===== src/rtl/hilo_muldiv_unit_pkg.sv =====
// Shared definitions for the HI/LO multiply/divide unit: op encoding,
// FSM state type, accumulate-mode type and the divide-by-zero quotient.
package muldiv_pkg;

  localparam logic [2:0] OP_MULT  = 3'd0;
  localparam logic [2:0] OP_MULTU = 3'd1;
  localparam logic [2:0] OP_DIV   = 3'd2;
  localparam logic [2:0] OP_DIVU  = 3'd3;
  localparam logic [2:0] OP_MTHI  = 3'd4;
  localparam logic [2:0] OP_MTLO  = 3'd5;
  localparam logic [2:0] OP_MADD  = 3'd6;
  localparam logic [2:0] OP_MSUB  = 3'd7;

  typedef enum logic [1:0] {
    IDLE = 2'd0,
    CALC = 2'd1,
    FIX  = 2'd2
  } state_t;

  // How the final product combines with the current {HI,LO}
  typedef enum logic [1:0] {
    ACC_NONE = 2'd0,
    ACC_ADD  = 2'd1,
    ACC_SUB  = 2'd2
  } acc_t;

  // Quotient reported for a zero divisor (all ones)
  localparam logic [31:0] DIV0_LO = 32'hFFFF_FFFF;

endpackage


===== src/rtl/hilo_muldiv_unit_if.sv =====
// EX-stage request / status bundle between the pipeline and the HI/LO unit.
// i_* are driven by EX (master), o_* by the unit (slave).
interface hilo_muldiv_unit_if #(
  parameter int DATA_WIDTH = 32
);

  logic                  i_start;
  logic [2:0]            i_op;
  logic [DATA_WIDTH-1:0] i_operand_a;
  logic [DATA_WIDTH-1:0] i_operand_b;
  logic                  i_hilo_read_req;
  logic                  o_busy;
  logic                  o_done;
  logic                  o_stall;
  logic [DATA_WIDTH-1:0] o_hi;
  logic [DATA_WIDTH-1:0] o_lo;

  modport master (
    output i_start, i_op, i_operand_a, i_operand_b, i_hilo_read_req,
    input  o_busy, o_done, o_stall, o_hi, o_lo
  );

  modport slave (
    input  i_start, i_op, i_operand_a, i_operand_b, i_hilo_read_req,
    output o_busy, o_done, o_stall, o_hi, o_lo
  );

endinterface


===== src/rtl/hilo_muldiv_unit_datapath.sv =====
// Combinational iteration step and final sign correction for the
// multiply/divide engine. Works on magnitudes; signs are applied at the end.
module muldiv_datapath
  import muldiv_pkg::*;
#(
  parameter int DATA_WIDTH = 32
) (
  input  logic                    i_is_div,
  input  logic [2*DATA_WIDTH-1:0] i_work,
  input  logic [DATA_WIDTH-1:0]   i_mcand,
  input  logic                    i_neg_p,
  input  logic                    i_neg_r,
  input  logic                    i_div0,
  input  acc_t                    i_acc,
  input  logic [DATA_WIDTH-1:0]   i_hi,
  input  logic [DATA_WIDTH-1:0]   i_lo,
  output logic [2*DATA_WIDTH-1:0] o_work_next,
  output logic [DATA_WIDTH-1:0]   o_hi_fix,
  output logic [DATA_WIDTH-1:0]   o_lo_fix
);

  localparam int W = DATA_WIDTH;
  // All-ones at any width: sign-extend the package constant
  localparam logic [W-1:0] LO_DIV0 = W'($signed(DIV0_LO));

  logic [W:0]          w_mul_sum;
  logic [W:0]          w_rem_shift;
  logic [W:0]          w_rem_diff;
  logic signed [2*W-1:0] w_prod;
  logic signed [2*W-1:0] w_acc;
  logic [W-1:0]        w_quot;
  logic [W-1:0]        w_rem;

  // One iteration: shift-add multiply (multiplier in low half, product grows
  // into the high half) or restoring divide ({remainder, quotient} pair).
  always_comb begin
    w_mul_sum   = {1'b0, i_work[2*W-1:W]} + (i_work[0] ? {1'b0, i_mcand} : '0);
    w_rem_shift = {i_work[2*W-1:W], i_work[W-1]};
    w_rem_diff  = w_rem_shift - {1'b0, i_mcand};
    if (i_is_div) begin
      // Top bit of the difference is the borrow: set means "restore"
      if (!w_rem_diff[W]) o_work_next = {w_rem_diff[W-1:0], i_work[W-2:0], 1'b1};
      else                o_work_next = {w_rem_shift[W-1:0], i_work[W-2:0], 1'b0};
    end else begin
      o_work_next = {w_mul_sum, i_work[W-1:1]};
    end
  end

  // Sign correction and optional accumulate into the current {HI,LO}.
  // A zero divisor leaves |A| as the remainder, so restoring the dividend
  // sign returns the original operand A in HI.
  always_comb begin
    w_prod = i_neg_p ? -$signed(i_work) : $signed(i_work);
    w_acc  = $signed({i_hi, i_lo});
    w_quot = i_neg_p ? -i_work[W-1:0] : i_work[W-1:0];
    w_rem  = i_neg_r ? -i_work[2*W-1:W] : i_work[2*W-1:W];
    case (i_acc)
      ACC_ADD: w_acc = w_acc + w_prod;
      ACC_SUB: w_acc = w_acc - w_prod;
      default: w_acc = w_prod;
    endcase
    if (i_is_div) begin
      o_hi_fix = w_rem;
      o_lo_fix = i_div0 ? LO_DIV0 : w_quot;
    end else begin
      o_hi_fix = w_acc[2*W-1:W];
      o_lo_fix = w_acc[W-1:0];
    end
  end

endmodule


===== src/rtl/hilo_muldiv_unit.sv =====
// HI/LO register owner and bit-serial multiply/divide engine for the MIPS
// pipeline. One bit per cycle, DATA_WIDTH iterations plus one sign-fix cycle.
// Optional: define MULDIV_MADD_EN to enable MADD/MSUB (ops 6/7); otherwise
// those ops are ignored.
module hilo_muldiv_unit
  import muldiv_pkg::*;
#(
  parameter int DATA_WIDTH = 32
) (
  input  logic              i_clk,
  input  logic              i_rst_n,
  hilo_muldiv_unit_if.slave bus
);

  localparam int W     = DATA_WIDTH;
  localparam int CNT_W = (W > 1) ? $clog2(W) : 1;
  localparam logic [CNT_W-1:0] CNT_LAST = CNT_W'(W - 1);

  state_t           r_state;
  state_t           w_state_next;
  logic [CNT_W-1:0] r_cnt;
  logic [2*W-1:0]   r_work;
  logic [W-1:0]     r_mcand;
  logic [W-1:0]     r_hi;
  logic [W-1:0]     r_lo;
  logic             r_is_div;
  logic             r_neg_p;
  logic             r_neg_r;
  logic             r_div0;
  logic             r_done;
  acc_t             r_acc;

  logic             w_idle;
  logic             w_op_arith;
  logic             w_op_mac;
  logic             w_accept;
  logic             w_signed;
  logic             w_is_div_in;
  logic             w_sa;
  logic             w_sb;
  acc_t             w_acc_in;
  logic [W-1:0]     w_mag_a;
  logic [W-1:0]     w_mag_b;
  logic [2*W-1:0]   w_work_next;
  logic [W-1:0]     w_hi_fix;
  logic [W-1:0]     w_lo_fix;

  assign w_idle     = (r_state == IDLE);
  assign w_op_arith = (bus.i_op == OP_MULT) || (bus.i_op == OP_MULTU) ||
                      (bus.i_op == OP_DIV)  || (bus.i_op == OP_DIVU);
`ifdef MULDIV_MADD_EN
  assign w_op_mac   = (bus.i_op == OP_MADD) || (bus.i_op == OP_MSUB);
`else
  assign w_op_mac   = 1'b0;
`endif
  assign w_accept    = bus.i_start && w_idle && (w_op_arith || w_op_mac);
  assign w_is_div_in = (bus.i_op == OP_DIV) || (bus.i_op == OP_DIVU);
  assign w_signed    = (bus.i_op == OP_MULT) || (bus.i_op == OP_DIV) || w_op_mac;
  assign w_sa        = w_signed && bus.i_operand_a[W-1];
  assign w_sb        = w_signed && bus.i_operand_b[W-1];
  assign w_mag_a     = w_sa ? -bus.i_operand_a : bus.i_operand_a;
  assign w_mag_b     = w_sb ? -bus.i_operand_b : bus.i_operand_b;
  assign w_acc_in    = !w_op_mac ? ACC_NONE :
                       (bus.i_op == OP_MSUB) ? ACC_SUB : ACC_ADD;

  muldiv_datapath #(.DATA_WIDTH(W)) u_datapath (
    .i_is_div    (r_is_div),
    .i_work      (r_work),
    .i_mcand     (r_mcand),
    .i_neg_p     (r_neg_p),
    .i_neg_r     (r_neg_r),
    .i_div0      (r_div0),
    .i_acc       (r_acc),
    .i_hi        (r_hi),
    .i_lo        (r_lo),
    .o_work_next (w_work_next),
    .o_hi_fix    (w_hi_fix),
    .o_lo_fix    (w_lo_fix)
  );

  // FSM state register
  always_ff @(posedge i_clk or negedge i_rst_n) begin
    if (!i_rst_n) r_state <= IDLE;
    else          r_state <= w_state_next;
  end

  // Next state: accept in IDLE, iterate W times in CALC, one FIX cycle
  always_comb begin
    w_state_next = r_state;
    case (r_state)
      IDLE:    if (w_accept) w_state_next = CALC;
      CALC:    if (r_cnt == CNT_LAST) w_state_next = FIX;
      FIX:     w_state_next = IDLE;
      default: w_state_next = IDLE;
    endcase
  end

  // Operand latch at accept, then one datapath step per CALC cycle
  always_ff @(posedge i_clk or negedge i_rst_n) begin
    if (!i_rst_n) begin
      r_cnt    <= '0;
      r_work   <= '0;
      r_mcand  <= '0;
      r_is_div <= 1'b0;
      r_neg_p  <= 1'b0;
      r_neg_r  <= 1'b0;
      r_div0   <= 1'b0;
      r_acc    <= ACC_NONE;
    end else if (w_accept) begin
      r_cnt    <= '0;
      r_is_div <= w_is_div_in;
      r_work   <= {{W{1'b0}}, (w_is_div_in ? w_mag_a : w_mag_b)};
      r_mcand  <= w_is_div_in ? w_mag_b : w_mag_a;
      r_neg_p  <= w_sa ^ w_sb;
      r_neg_r  <= w_sa;
      r_div0   <= w_is_div_in && (bus.i_operand_b == '0);
      r_acc    <= w_acc_in;
    end else if (r_state == CALC) begin
      r_work   <= w_work_next;
      r_cnt    <= r_cnt + CNT_W'(1);
    end
  end

  // HI/LO: whole-result commit when leaving FIX, direct moves in IDLE
  always_ff @(posedge i_clk or negedge i_rst_n) begin
    if (!i_rst_n) begin
      r_hi <= '0;
      r_lo <= '0;
    end else if (r_state == FIX) begin
      r_hi <= w_hi_fix;
      r_lo <= w_lo_fix;
    end else if (w_idle && bus.i_start) begin
      if (bus.i_op == OP_MTHI) r_hi <= bus.i_operand_a;
      if (bus.i_op == OP_MTLO) r_lo <= bus.i_operand_a;
    end
  end

  // Done pulses for the single cycle following the commit
  always_ff @(posedge i_clk or negedge i_rst_n) begin
    if (!i_rst_n) r_done <= 1'b0;
    else          r_done <= (r_state == FIX);
  end

  assign bus.o_busy  = !w_idle;
  assign bus.o_stall = !w_idle && (bus.i_hilo_read_req || bus.i_start);
  assign bus.o_done  = r_done;
  assign bus.o_hi    = r_hi;
  assign bus.o_lo    = r_lo;

endmodule


===== src/flat_wrapper.sv =====
// flat-port wrapper written by rule: the top's interface ports become plain ports
module hilo_muldiv_unit_flat import muldiv_pkg::*;
#(
  parameter int DATA_WIDTH = 32
)
  (i_clk, i_rst_n, bus_i_start, bus_i_op, bus_i_operand_a, bus_i_operand_b, bus_i_hilo_read_req, bus_o_busy, bus_o_done, bus_o_stall, bus_o_hi, bus_o_lo);
  hilo_muldiv_unit_if #(.DATA_WIDTH(DATA_WIDTH)) bus_i ();
  input  logic i_clk;
  input  logic i_rst_n;
  input wire logic [$bits(bus_i.i_start)-1:0] bus_i_start;
  input wire logic [$bits(bus_i.i_op)-1:0] bus_i_op;
  input wire logic [$bits(bus_i.i_operand_a)-1:0] bus_i_operand_a;
  input wire logic [$bits(bus_i.i_operand_b)-1:0] bus_i_operand_b;
  input wire logic [$bits(bus_i.i_hilo_read_req)-1:0] bus_i_hilo_read_req;
  output wire logic [$bits(bus_i.o_busy)-1:0] bus_o_busy;
  output wire logic [$bits(bus_i.o_done)-1:0] bus_o_done;
  output wire logic [$bits(bus_i.o_stall)-1:0] bus_o_stall;
  output wire logic [$bits(bus_i.o_hi)-1:0] bus_o_hi;
  output wire logic [$bits(bus_i.o_lo)-1:0] bus_o_lo;
  assign bus_i.i_start = bus_i_start;
  assign bus_i.i_op = bus_i_op;
  assign bus_i.i_operand_a = bus_i_operand_a;
  assign bus_i.i_operand_b = bus_i_operand_b;
  assign bus_i.i_hilo_read_req = bus_i_hilo_read_req;
  assign bus_o_busy = bus_i.o_busy;
  assign bus_o_done = bus_i.o_done;
  assign bus_o_stall = bus_i.o_stall;
  assign bus_o_hi = bus_i.o_hi;
  assign bus_o_lo = bus_i.o_lo;
  hilo_muldiv_unit #(.DATA_WIDTH(DATA_WIDTH)) u_core (.i_clk(i_clk), .i_rst_n(i_rst_n), .bus(bus_i));
endmodule

===== config.mk =====
export PLATFORM = ihp-sg13g2
export DESIGN_NAME = hilo_muldiv_unit_flat
export DESIGN_NICKNAME = d
export VERILOG_FILES = /design/src/rtl/hilo_muldiv_unit_pkg.sv /design/src/rtl/hilo_muldiv_unit_if.sv /design/src/rtl/hilo_muldiv_unit_datapath.sv /design/src/rtl/hilo_muldiv_unit.sv /design/src/flat_wrapper.sv
export SDC_FILE = /design/constraint.sdc
export NUM_CORES = 1
export LEC_CHECK = 0
export ABC_CLOCK_PERIOD_IN_PS = 4900
export BUFFER_PORTS_ARGS = -buffer_cell sg13g2_buf_1
export CELL_PAD_IN_SITES_DETAIL_PLACEMENT = 2
export CELL_PAD_IN_SITES_GLOBAL_PLACEMENT = 2
export CORE_ASPECT_RATIO = 1.5
export CORE_MARGIN = 35
export CORE_UTILIZATION = 30
export CTS_CLUSTER_SIZE = 4
export DETAILED_ROUTE_END_ITERATION = 8
export GPL_ROUTABILITY_DRIVEN = 1
export GPL_TIMING_DRIVEN = 0
export PLACE_DENSITY_LB_ADDON = 0.1
export SLEW_MARGIN = 10
export SYNTH_ARGS = -nofsm -noshare
export SYNTH_HDL_FRONTEND = slang
export SYNTH_HIERARCHICAL = 1
export SYNTH_SLANG_ARGS = --single-unit

===== constraint.sdc =====
create_clock -name i_clk -period 4.9 [get_ports i_clk]
set_input_delay 0 -clock i_clk [delete_from_list [all_inputs] [get_ports i_clk]]
set_output_delay 0 -clock i_clk [all_outputs]
set_load 0.03 [all_outputs]

---- Yosys cells after proc, flatten, opt, wreduce, memory -nomap -nowiden ----
Index checks and enable logic that the tools add are counted.
cells by class
  muxes and demuxes ....................... 26
  eq/ne operators ......................... 10
  bitwise logic cells ..................... 1
  add/sub/neg operators ................... 8
  reductions and logical operators ........ 23
operator list
  kind                   count
  $mux W32               16
  $mux W64               5
  $neg A32 Y32           4
  $neg A64 Y64           1
  $add A32 B33 Y33       1
  $sub A33 B32 Y33       1
  $logic_not A32 Y1      1
  $mux W5                2
  $reduce_bool A2 Y1     4
  $eq A3 B2 Y1 const B   2
  $eq A3 B3 Y1 const B   2
  $logic_and A1 B1 Y1    6
  $logic_or A1 B1 Y1     6
  $reduce_and A2 Y1      3
  $add A5 B1 Y5 const B  1
  $eq A5 B5 Y1 const B   1
  $mux W2                2
  $pmux W2 S2            1
  $eq A3 B1 Y1 const B   1
  $logic_not A3 Y1       1
  $eq A2 B1 Y1 const B   1
  $eq A2 B2 Y1 const B   1
  $logic_not A2 Y1       1
  $ne A2 B1 Y1 const B   1
  3 further kinds        3
word-level totals
  input port bits ......................... 71
  logic and storage cells ................. 79
  bits in registers ....................... 172

---- Depth between registers and ports, before layout ----
Gate-level depths: netlist of run 1.
  depth in word-level cells ............... 7
  gate-level depth with buffers ........... 33

---- Cells and area by module ----
The synthesis of run 1 kept the hierarchy.
modules (own cells, without submodules)
  module            cells an instance  sequential area each (um2)  times used  area each (um2)
  muldiv_datapath   2,637              0.0                         1           25,893.6
  hilo_muldiv_unit  1,084              8,426.1                     1           17,582.4

---- Least setup slack after synthesis of run 1 ----
OpenSTA, ideal clock, no wires.
  path kind ............................... register to register
  start point ............................. reg u_core.r_mcand[13]
  end point ............................... reg u_core.r_work[47]
  arrival time ............................ 3.441 ns
  period minus slack after synthesis ...... 3.567 ns
  cell stages (with the launch flop) ...... 33
  path slack .............................. 1.333 ns
  library setup time ...................... 0.126 ns
  path through ............................ dfrbpq_1 -> buf_4 -> nor2b_1 -> nor4_1 -> or4_1 -> buf_1 -> nor4_1 -> o21ai_1 -> nand3_1 -> buf_1 -> nand4_1 -> nand4_1 -> buf_1 -> nor4_1 -> nor3_1 -> a221oi_1 -> nor3_1 -> a221oi_1 -> o21ai_1 -> nand3_1 -> a21oi_1 -> nor2_1 -> o21ai_1 -> buf_2 -> o21ai_1 -> xor2_1 -> buf_4 -> buf_4 -> nand3b_1 -> xor2_1 -> a21oi_1 -> nand2_1 -> a21oi_1
on the way
  cells in the longest elaborated chain, start to end .. 5
  elaborated cells on any way between the ends .. 7
  those cells by class .................... add/sub: 2; mux: 5
RTL lines
  what                                          RTL line                                                          RTL
  start: declaration                            hilo_muldiv_unit.sv:23                                            logic [W-1:0] r_mcand;
  start signal: assignment                      hilo_muldiv_unit.sv:113                                           r_mcand <= w_is_div_in ? w_mag_b : w_mag_a;
  $mux W32 or $sub A33 B32 Y33 (tied branches)  hilo_muldiv_unit_datapath.sv:37, hilo_muldiv_unit_datapath.sv:39
  $add A32 B33 Y33 or $mux W64 (tied branches)  hilo_muldiv_unit_datapath.sv:37, hilo_muldiv_unit_datapath.sv:42
  $mux W64 *                                    hilo_muldiv_unit_datapath.sv:40                                   if (i_is_div) begin
  named net u_core.w_work_next[47]              hilo_muldiv_unit.sv:44                                            logic [2*W-1:0] w_work_next;
  $mux W64 *                                    hilo_muldiv_unit.sv:118                                           end else if (r_state == CALC) begin
  $mux W64 *                                    hilo_muldiv_unit.sv:109                                           end else if (w_accept) begin
  end signal: assignment                        hilo_muldiv_unit.sv:112                                           r_work <= {{W{1'b0}}, (w_is_div_in ? w_mag_a : w_mag_b)};
  end signal: assignment                        hilo_muldiv_unit.sv:119                                           r_work <= w_work_next;
  end: declaration                              hilo_muldiv_unit.sv:22                                            logic [2*W-1:0] r_work;
The timed path passes the listed nets; every way through them passes the cells marked *. The select of a mux whose other input is x is not followed.
A chain may end at the register's enable or synchronous reset.

---- Final worst setup path of run 1 ----
  start point ............................. reg u_core.r_neg_p
  end point ............................... reg u_core.r_hi[15] (netlist: u_core/bus.o_hi[15])
on the way
  cells in the longest elaborated chain, start to end .. 3
RTL lines
  what                           RTL line                         RTL
  start: declaration             hilo_muldiv_unit.sv:27           logic r_neg_p;
  start signal: assignment       hilo_muldiv_unit.sv:114          r_neg_p <= w_sa ^ w_sb;
  $mux W64                       hilo_muldiv_unit_datapath.sv:53  w_prod = i_neg_p ? -$signed(i_work) : $signed(i_work);
  $mux W32                       hilo_muldiv_unit_datapath.sv:62  if (i_is_div) begin
  named net u_core.w_hi_fix[15]  hilo_muldiv_unit.sv:45           logic [W-1:0] w_hi_fix;
  $mux W32                       hilo_muldiv_unit.sv:129          end else if (r_state == FIX) begin
  end signal: assignment         hilo_muldiv_unit.sv:130          r_hi <= w_hi_fix;
  end signal: assignment         hilo_muldiv_unit.sv:133          if (bus.i_op == OP_MTHI) r_hi <= bus.i_operand_a;
  end: declaration               hilo_muldiv_unit.sv:24           logic [W-1:0] r_hi;
The timed path passes the listed nets, and every way through them passes these cells.

==> results.py, run 1 <==
metrics = {
    "status": {
        "status": "finished with violations",
        "failed_checks": "fanout limit",
    },
    "sta": {
        "skew_ns": 0.02717,
        "period_needed_ns": 4.588,
        "fanout_violations": 1,
        "slew_viol_final": 0,
        "fin_tns_setup_ns": 0,
        "finalSetupViolations": 0,
        "hold_slack_ns": 0.03914,
        "tightest_slew_ns": 0.8900,
        "final_hold_viol_count": 0,
        "max-slew-margin-rel_pct": 64.51,
        "finalCritPeriodShare_pct": 93.63,
        "fmax_mhz": 218.0,
    },
    "power_and_ir_drop": {
        "p_total_mw": 19.47,
        "leakagePower_nw": 5948,
        "ir_drop_uv": 24400,
        "power_density_nw_per_um2": 395.7,
    },
    "min_path": {
        "worstHoldStart": "bus_i_operand_a[0]",
        "hold_class": "input pin to flip-flop",
    },
    "floorplanning": {
        "pin_count": 138,
        "die_w_um": 380.8,
        "core-area_sq_um": 143200,
        "rows": 122,
        "die_area_sq_um": 204200,
        "start_util_pct": 30.36,
        "n_tap_cell": 0,
        "die_h_um": 536.3,
    },
    "drt": {
        "avgRoutedWirePerCell_um": 50.72,
        "remaining_drc_errors": 0,
        "first_pass_iters": 6,
        "wl_um": 213100,
        "drt_iter0_markers": 2647,
        "postRouteAntennaNets": 0,
        "viasPerCell": 7.141,
        "vias": 30000,
    },
    "clocking": {
        "htree_levels": 5,
        "cts_tree": "done",
        "clock_latency_ns": 0.34,
        "numCtsBuffers": 49,
        "clk_pin_slew_ns": 0.02,
        "root_buffer": "buf_16",
        "clock-sinks": 172,
        "clockBufferDepth": 3,
    },
    "setup_path": {
        "worst_path_largest_cell_delay_ns": 0.24,
        "crit_slowest_cell": "o21ai_1",
        "endpoint_kind": "flip-flop",
        "crit_required_ns": 5.10,
        "critPathKind": "flip-flop to flip-flop",
        "cp_max_fo": 8,
        "cpMostUsedCell": "buf_2",
        "arrival_ns": 4.79,
        "rr_startpoint": "u_core/r_neg_p",
        "worstSetupStartpointType": "flip-flop",
        "cp-startpoint": "u_core/r_neg_p",
    },
    "yosys": {
        "yosys_warnings": 5,
        "syn_area_per_cell_sq_um": 11.69,
        "synth.area.top_cells": "dfrbpq_1 19%, xnor2_1 11%, o21ai_1 8.8%",
        "syn_inst": 3721,
        "synth_cell_types": 37,
        "yosysTopAreaCell": "dfrbpq_1",
        "synth_top_area_share_pct": 19.38,
        "synth-seq-cells": 172,
        "ys_seq_area_share_pct": 19.38,
        "synth.cell_area_sq_um": 43480,
    },
    "layout": {
        "final_nets": 4259,
        "layout_common_cells": "709 x buf_1, 449 x nand2_1, 420 x o21ai_1",
        "final_common_cell": "buf_1",
        "finish.utilization_pct": 34.36,
        "fill_cells": 10590,
        "area_delta_synth_final_pct": 13.19,
        "drive_gt1_share_pct": 5.074,
        "stdcell_count": 4201,
    },
    "placed_design": {
        "gp_congestion": 0.5237,
        "place.detailed.hpwl_um": 179500,
        "dp_cells": 4101,
        "numPortBuffers": 120,
    },
    "grt": {
        "grt_pass1_wl_um": 285000,
        "grt.overflow.total": 0,
        "grt_pass1_vias": 29030,
        "grt_max_degree": 17,
        "antenna_found_initial": 6,
        "track_usage_pct": 13.27,
    },
    "run": {
        "maxCapViolCount": 0,
    },
}
-- through the flow --
step	setup slack, ns	cell area (sq um)
6_report	0.3122	49210
5_1_grt	-0.04028	49200
4_1_cts	0.006988	49040
3_5_place_dp	-0.6859	46240
3_3_place_gp	-0.4158	44380
2_1_floorplan	1.333	43510
-- repair_timing --
action,CTS,global route
endpoints found under the hold margin,29,0
gates cloned,0,0
pin swaps,3,4
setup buffers,5,7
endpoints found under the setup margin,30,31
hold buffers,25,0
resized for setup,14,25
-- report_power, final --
group	internal, mW	switching, mW	total, mW
Combinational	5.09	8.92	14.0
Clock	1.46	0.667	2.13
Sequential	2.86	0.481	3.34
Total	9.40	10.1	19.5
-- logic make-up (layout without fill, tap and decap cells) --
logic type / Yosys count / after routing / share of synthesized area, %
simple gates: 1436 / 1436 / 28.50
other cells: 1 / 8 / 0.01669
flops: 172 / 172 / 19.38
buf+inv: 580 / 1053 / 10.44
xor+xnor: 435 / 435 / 14.52
mux: 128 / 128 / 5.346
compound gates: 969 / 969 / 21.80
-- state kept, by name, indices dropped and copies added (netlist names), 2 cells and up --
register,count
u_core/r_work,64
u_core/bus.o_lo,32
u_core/r_state,2
u_core/r_cnt,5
u_core/bus.o_hi,32
u_core/r_mcand,32
-- worst paths after layout --
path	endpoint	slack, ns	depth (start not counted)
max	u_core/bus.o_hi[15]	0.31	32
min	u_core/r_mcand[0]	0.04	3
max reg2reg	u_core/bus.o_hi[15]	0.31	32
min reg2reg	u_core/r_mcand[2]	0.28	2
max in group asynchronous	u_core/bus.o_hi[2]	3.56	5
min in group asynchronous	u_core/r_work[52]	0.31	2
-- area by class of cell --
| cell class | count | area [sq um] | area share (%) |
|---|---|---|---|
| antenna | 3 | 16.33 | 0.03318 |
| buffer | 448 | 3830 | 7.783 |
| clock buffer | 49 | 2223 | 4.516 |
| clock inverter | 12 | 65.32 | 0.1327 |
| inverter | 131 | 714.9 | 1.453 |
| multi-input combinational | 2968 | 30570 | 62.11 |
| sequential | 172 | 8430 | 17.13 |
| tie | 5 | 36.29 | 0.07374 |
| timing repair buffer | 413 | 3329 | 6.765 |
-- critical path, delay by kind of cell, from the launching register on --
family          cells  cell delay, ns
simple gates        6            0.57
flops               1            0.20
xor+xnor            3            0.43
mux                 1            0.12
compound gates      8            0.91
buf+inv            14            2.19
-- layer usage --
layer	vias to the layer above	track usage, %	wire length, um
Metal1	13650	-	-
Metal2	14960	34.01	110500
Metal3	1358	18.55	83090
Metal4	25	2.087	19150
Metal5	-	0.04518	358
-- cells in the mapped netlist, drive strengths merged --
cell type  instances
xnor2            319
o21ai            420
nor3              90
a21oi            333
and2              90
nand3b            36
or4               11
a22oi            113
nand4             37
tielo              1
buf              449
dfrbpq           172
a21o              42
nor4              52
and3              27
and4               8
a221oi            61
or2               55
nand2b            76
nand2            452
inv              131
nor2b             55
or3               20
nand3            108
mux2             128
nor2             319
xor2             116
Note: power is estimated with default switching activity, not from simulation.
==> run 2: changes to the inputs <==
- GPL_TIMING_DRIVEN: 0 -> unset
==> results.py, run 2 (synthesis gave the netlist of run 1 again) <==
metrics = {
    "status": {
        "status": "finished with violations",
        "failed_checks": "fanout limit",
    },
    "floorplanning": {
        "pin_count": 138,
        "start_util_pct": 30.36,
        "rows": 122,
        "die_w_um": 380.8,
        "die_area_sq_um": 204200,
        "die_h_um": 536.3,
        "n_tap_cell": 0,
        "core-area_sq_um": 143200,
    },
    "sta": {
        "finalCritPeriodShare_pct": 91.26,
        "period_needed_ns": 4.472,
        "skew_ns": 0.009144,
        "hold_slack_ns": 0.05945,
        "fin_tns_setup_ns": 0,
        "rsz0062_at_grt": "no",
        "tightest_slew_ns": 1.970,
        "fanout_violations": 1,
        "finalSetupViolations": 0,
        "final_hold_viol_count": 0,
        "fmax_mhz": 223.6,
        "max-slew-margin-rel_pct": 21.41,
        "slew_viol_final": 0,
    },
    "setup_path": {
        "crit_required_ns": 5.09,
        "endpoint_kind": "flip-flop",
        "crit_buf_inv": 5,
        "rrSetupSlack_ns": 0.43,
        "worst_path_largest_cell_delay_ns": 0.26,
        "arrival_ns": 4.66,
        "cp_max_fo": 7,
        "cp_top_family": "compound AO/OA/AOI/OAI gates",
        "cpMostUsedCell": "o21ai_1",
        "critPathKind": "flip-flop to flip-flop",
        "crit_slowest_cell": "o21ai_1",
        "worstSetupStartpointType": "flip-flop",
    },
    "drt": {
        "vias": 27230,
        "viasPerCell": 7.075,
        "drt_iter0_markers": 1723,
        "postRouteAntennaNets": 0,
        "remaining_drc_errors": 0,
        "first_pass_iters": 5,
        "avgRoutedWirePerCell_um": 44.03,
        "wl_um": 169500,
    },
    "layout": {
        "area_delta_synth_final_pct": 5.354,
        "final_nets": 3909,
        "drive_gt1_share_pct": 2.339,
        "largest_reg_flops": 64,
        "final_common_cell": "buf_1",
        "finish.utilization_pct": 31.98,
        "layout_common_cells": "492 x buf_1, 450 x nand2_1, 420 x o21ai_1",
        "top_register": "u_core/r_work",
    },
    "power_and_ir_drop": {
        "power_density_nw_per_um2": 385.9,
        "pwr-share-seq_pct": 20.4,
        "pwr-share-comb_pct": 67.6,
        "p_sw_mw": 8.855,
        "p_int_mw": 8.816,
        "leakagePower_nw": 6133,
        "p_sw_share_pct": 50.10,
        "ir_drop_uv": 8188,
        "p_total_mw": 17.68,
        "pwr-share-clk_pct": 12.0,
    },
    "grt": {
        "track_usage_pct": 10.61,
        "antenna_found_initial": 3,
        "grt_max_degree": 58,
        "grt_pass1_vias": 27580,
        "grt.overflow.total": 0,
        "grt_pass1_wl_um": 240700,
    },
    "placed_design": {
        "gp_congestion": 0.5290,
        "numPortBuffers": 137,
        "place.detailed.hpwl_um": 141600,
    },
    "clocking": {
        "clk_pin_slew_ns": 0.02,
        "clockBufferDepth": 3,
        "numCtsBuffers": 49,
        "root_buffer": "buf_16",
        "htree_levels": 5,
        "clock-sinks": 172,
        "cts_tree": "done",
        "clock_latency_ns": 0.32,
    },
    "run": {
        "maxCapViolCount": 0,
    },
    "min_path": {
        "hold_class": "input pin to flip-flop",
    },
}
## run 2: changes by cell type in the layout (fill, tap and decap cells not counted), moves of 16 or more
cell | previous run | this run
buf_8 | 16 | 0
buf_1 | 709 | 492
buf_2 | 76 | 10
dlygate4sd3_1 | 25 | 7
buf_4 | 34 | 2
## run 2: through the flow
stage / instances / worst slack (ns) / area [sq um]
final: 3849 / 0.4282 / 45810
after global routing: 3848 / 0.006998 / 45800
after CTS: 3844 / 0.2772 / 45740
after detailed placement: 3776 / 0.3134 / 43340
after global placement: 3776 / 0.5745 / 43340
after floorplan: 3725 / 1.333 / 43510
## run 2: what timing repair did
action	4_1_cts	5_1_grt
gates resized for setup	0	3
endpoints found under the hold margin	8	0
hold buffers	7	0
setup endpoints to repair	0	23
setup buffers	0	4
## run 2: path summary, 6_finish.rpt
| path | start | to | depth (start not counted) |
|---|---|---|---|
| max reg2reg | u_core/r_work[42] | u_core/r_work[34] | 30 |
| max in group asynchronous | i_rst_n | u_core/bus.o_lo[20] | 5 |
| min reg2reg | u_core/r_cnt[4] | u_core/r_state[1] | 2 |
| max | u_core/r_work[42] | u_core/r_work[34] | 30 |
| min in group asynchronous | i_rst_n | u_core/bus.o_lo[1] | 1 |
| min | bus_i_operand_b[15] | u_core/r_mcand[15] | 3 |
## run 2: worst register-to-register path, delay by kind of cell (launching register included)
kind	cells	stage delay, ns
buf+inv	5	0.82
flops	1	0.19
simple gates	13	1.53
compound gates	10	1.57
xor+xnor	2	0.23
## run 2: area by class of cell
class	instances	area, sq um
Fill cell	10660	97410
Tie cell	5	36.29
Clock buffer	49	2223
Inverter	131	713.1
Sequential cell	172	8426
Clock inverter	12	65.32
Multi-Input combinational cell	2968	30530
Antenna cell	1	5.443
Timing Repair Buffer	511	3805
## run 2: power groups by stage
stage | Clock [mW] | Combinational (mW) | Sequential, mW
CTS | 2.12 | 11.9 | 3.61
global placement | 0 | 11.5 | 3.59
floorplan | 0 | 8.93 | 3.30
global route | 2.20 | 13.3 | 3.70
detailed placement | 0 | 11.8 | 3.61
finish | 2.12 | 12.0 | 3.60
## run 2: per-layer routing
layer / share of wire, % / wire, um / GRT usage (%) / vias up
Metal1: - / - / - / 12940
Metal2: 54 / 91350 / 27.12 / 13470
Metal3: 40 / 68390 / 15.38 / 824
Metal4: 5.7 / 9723 / 1.115 / 2
Metal5: 0.0083 / 14 / 0 / -
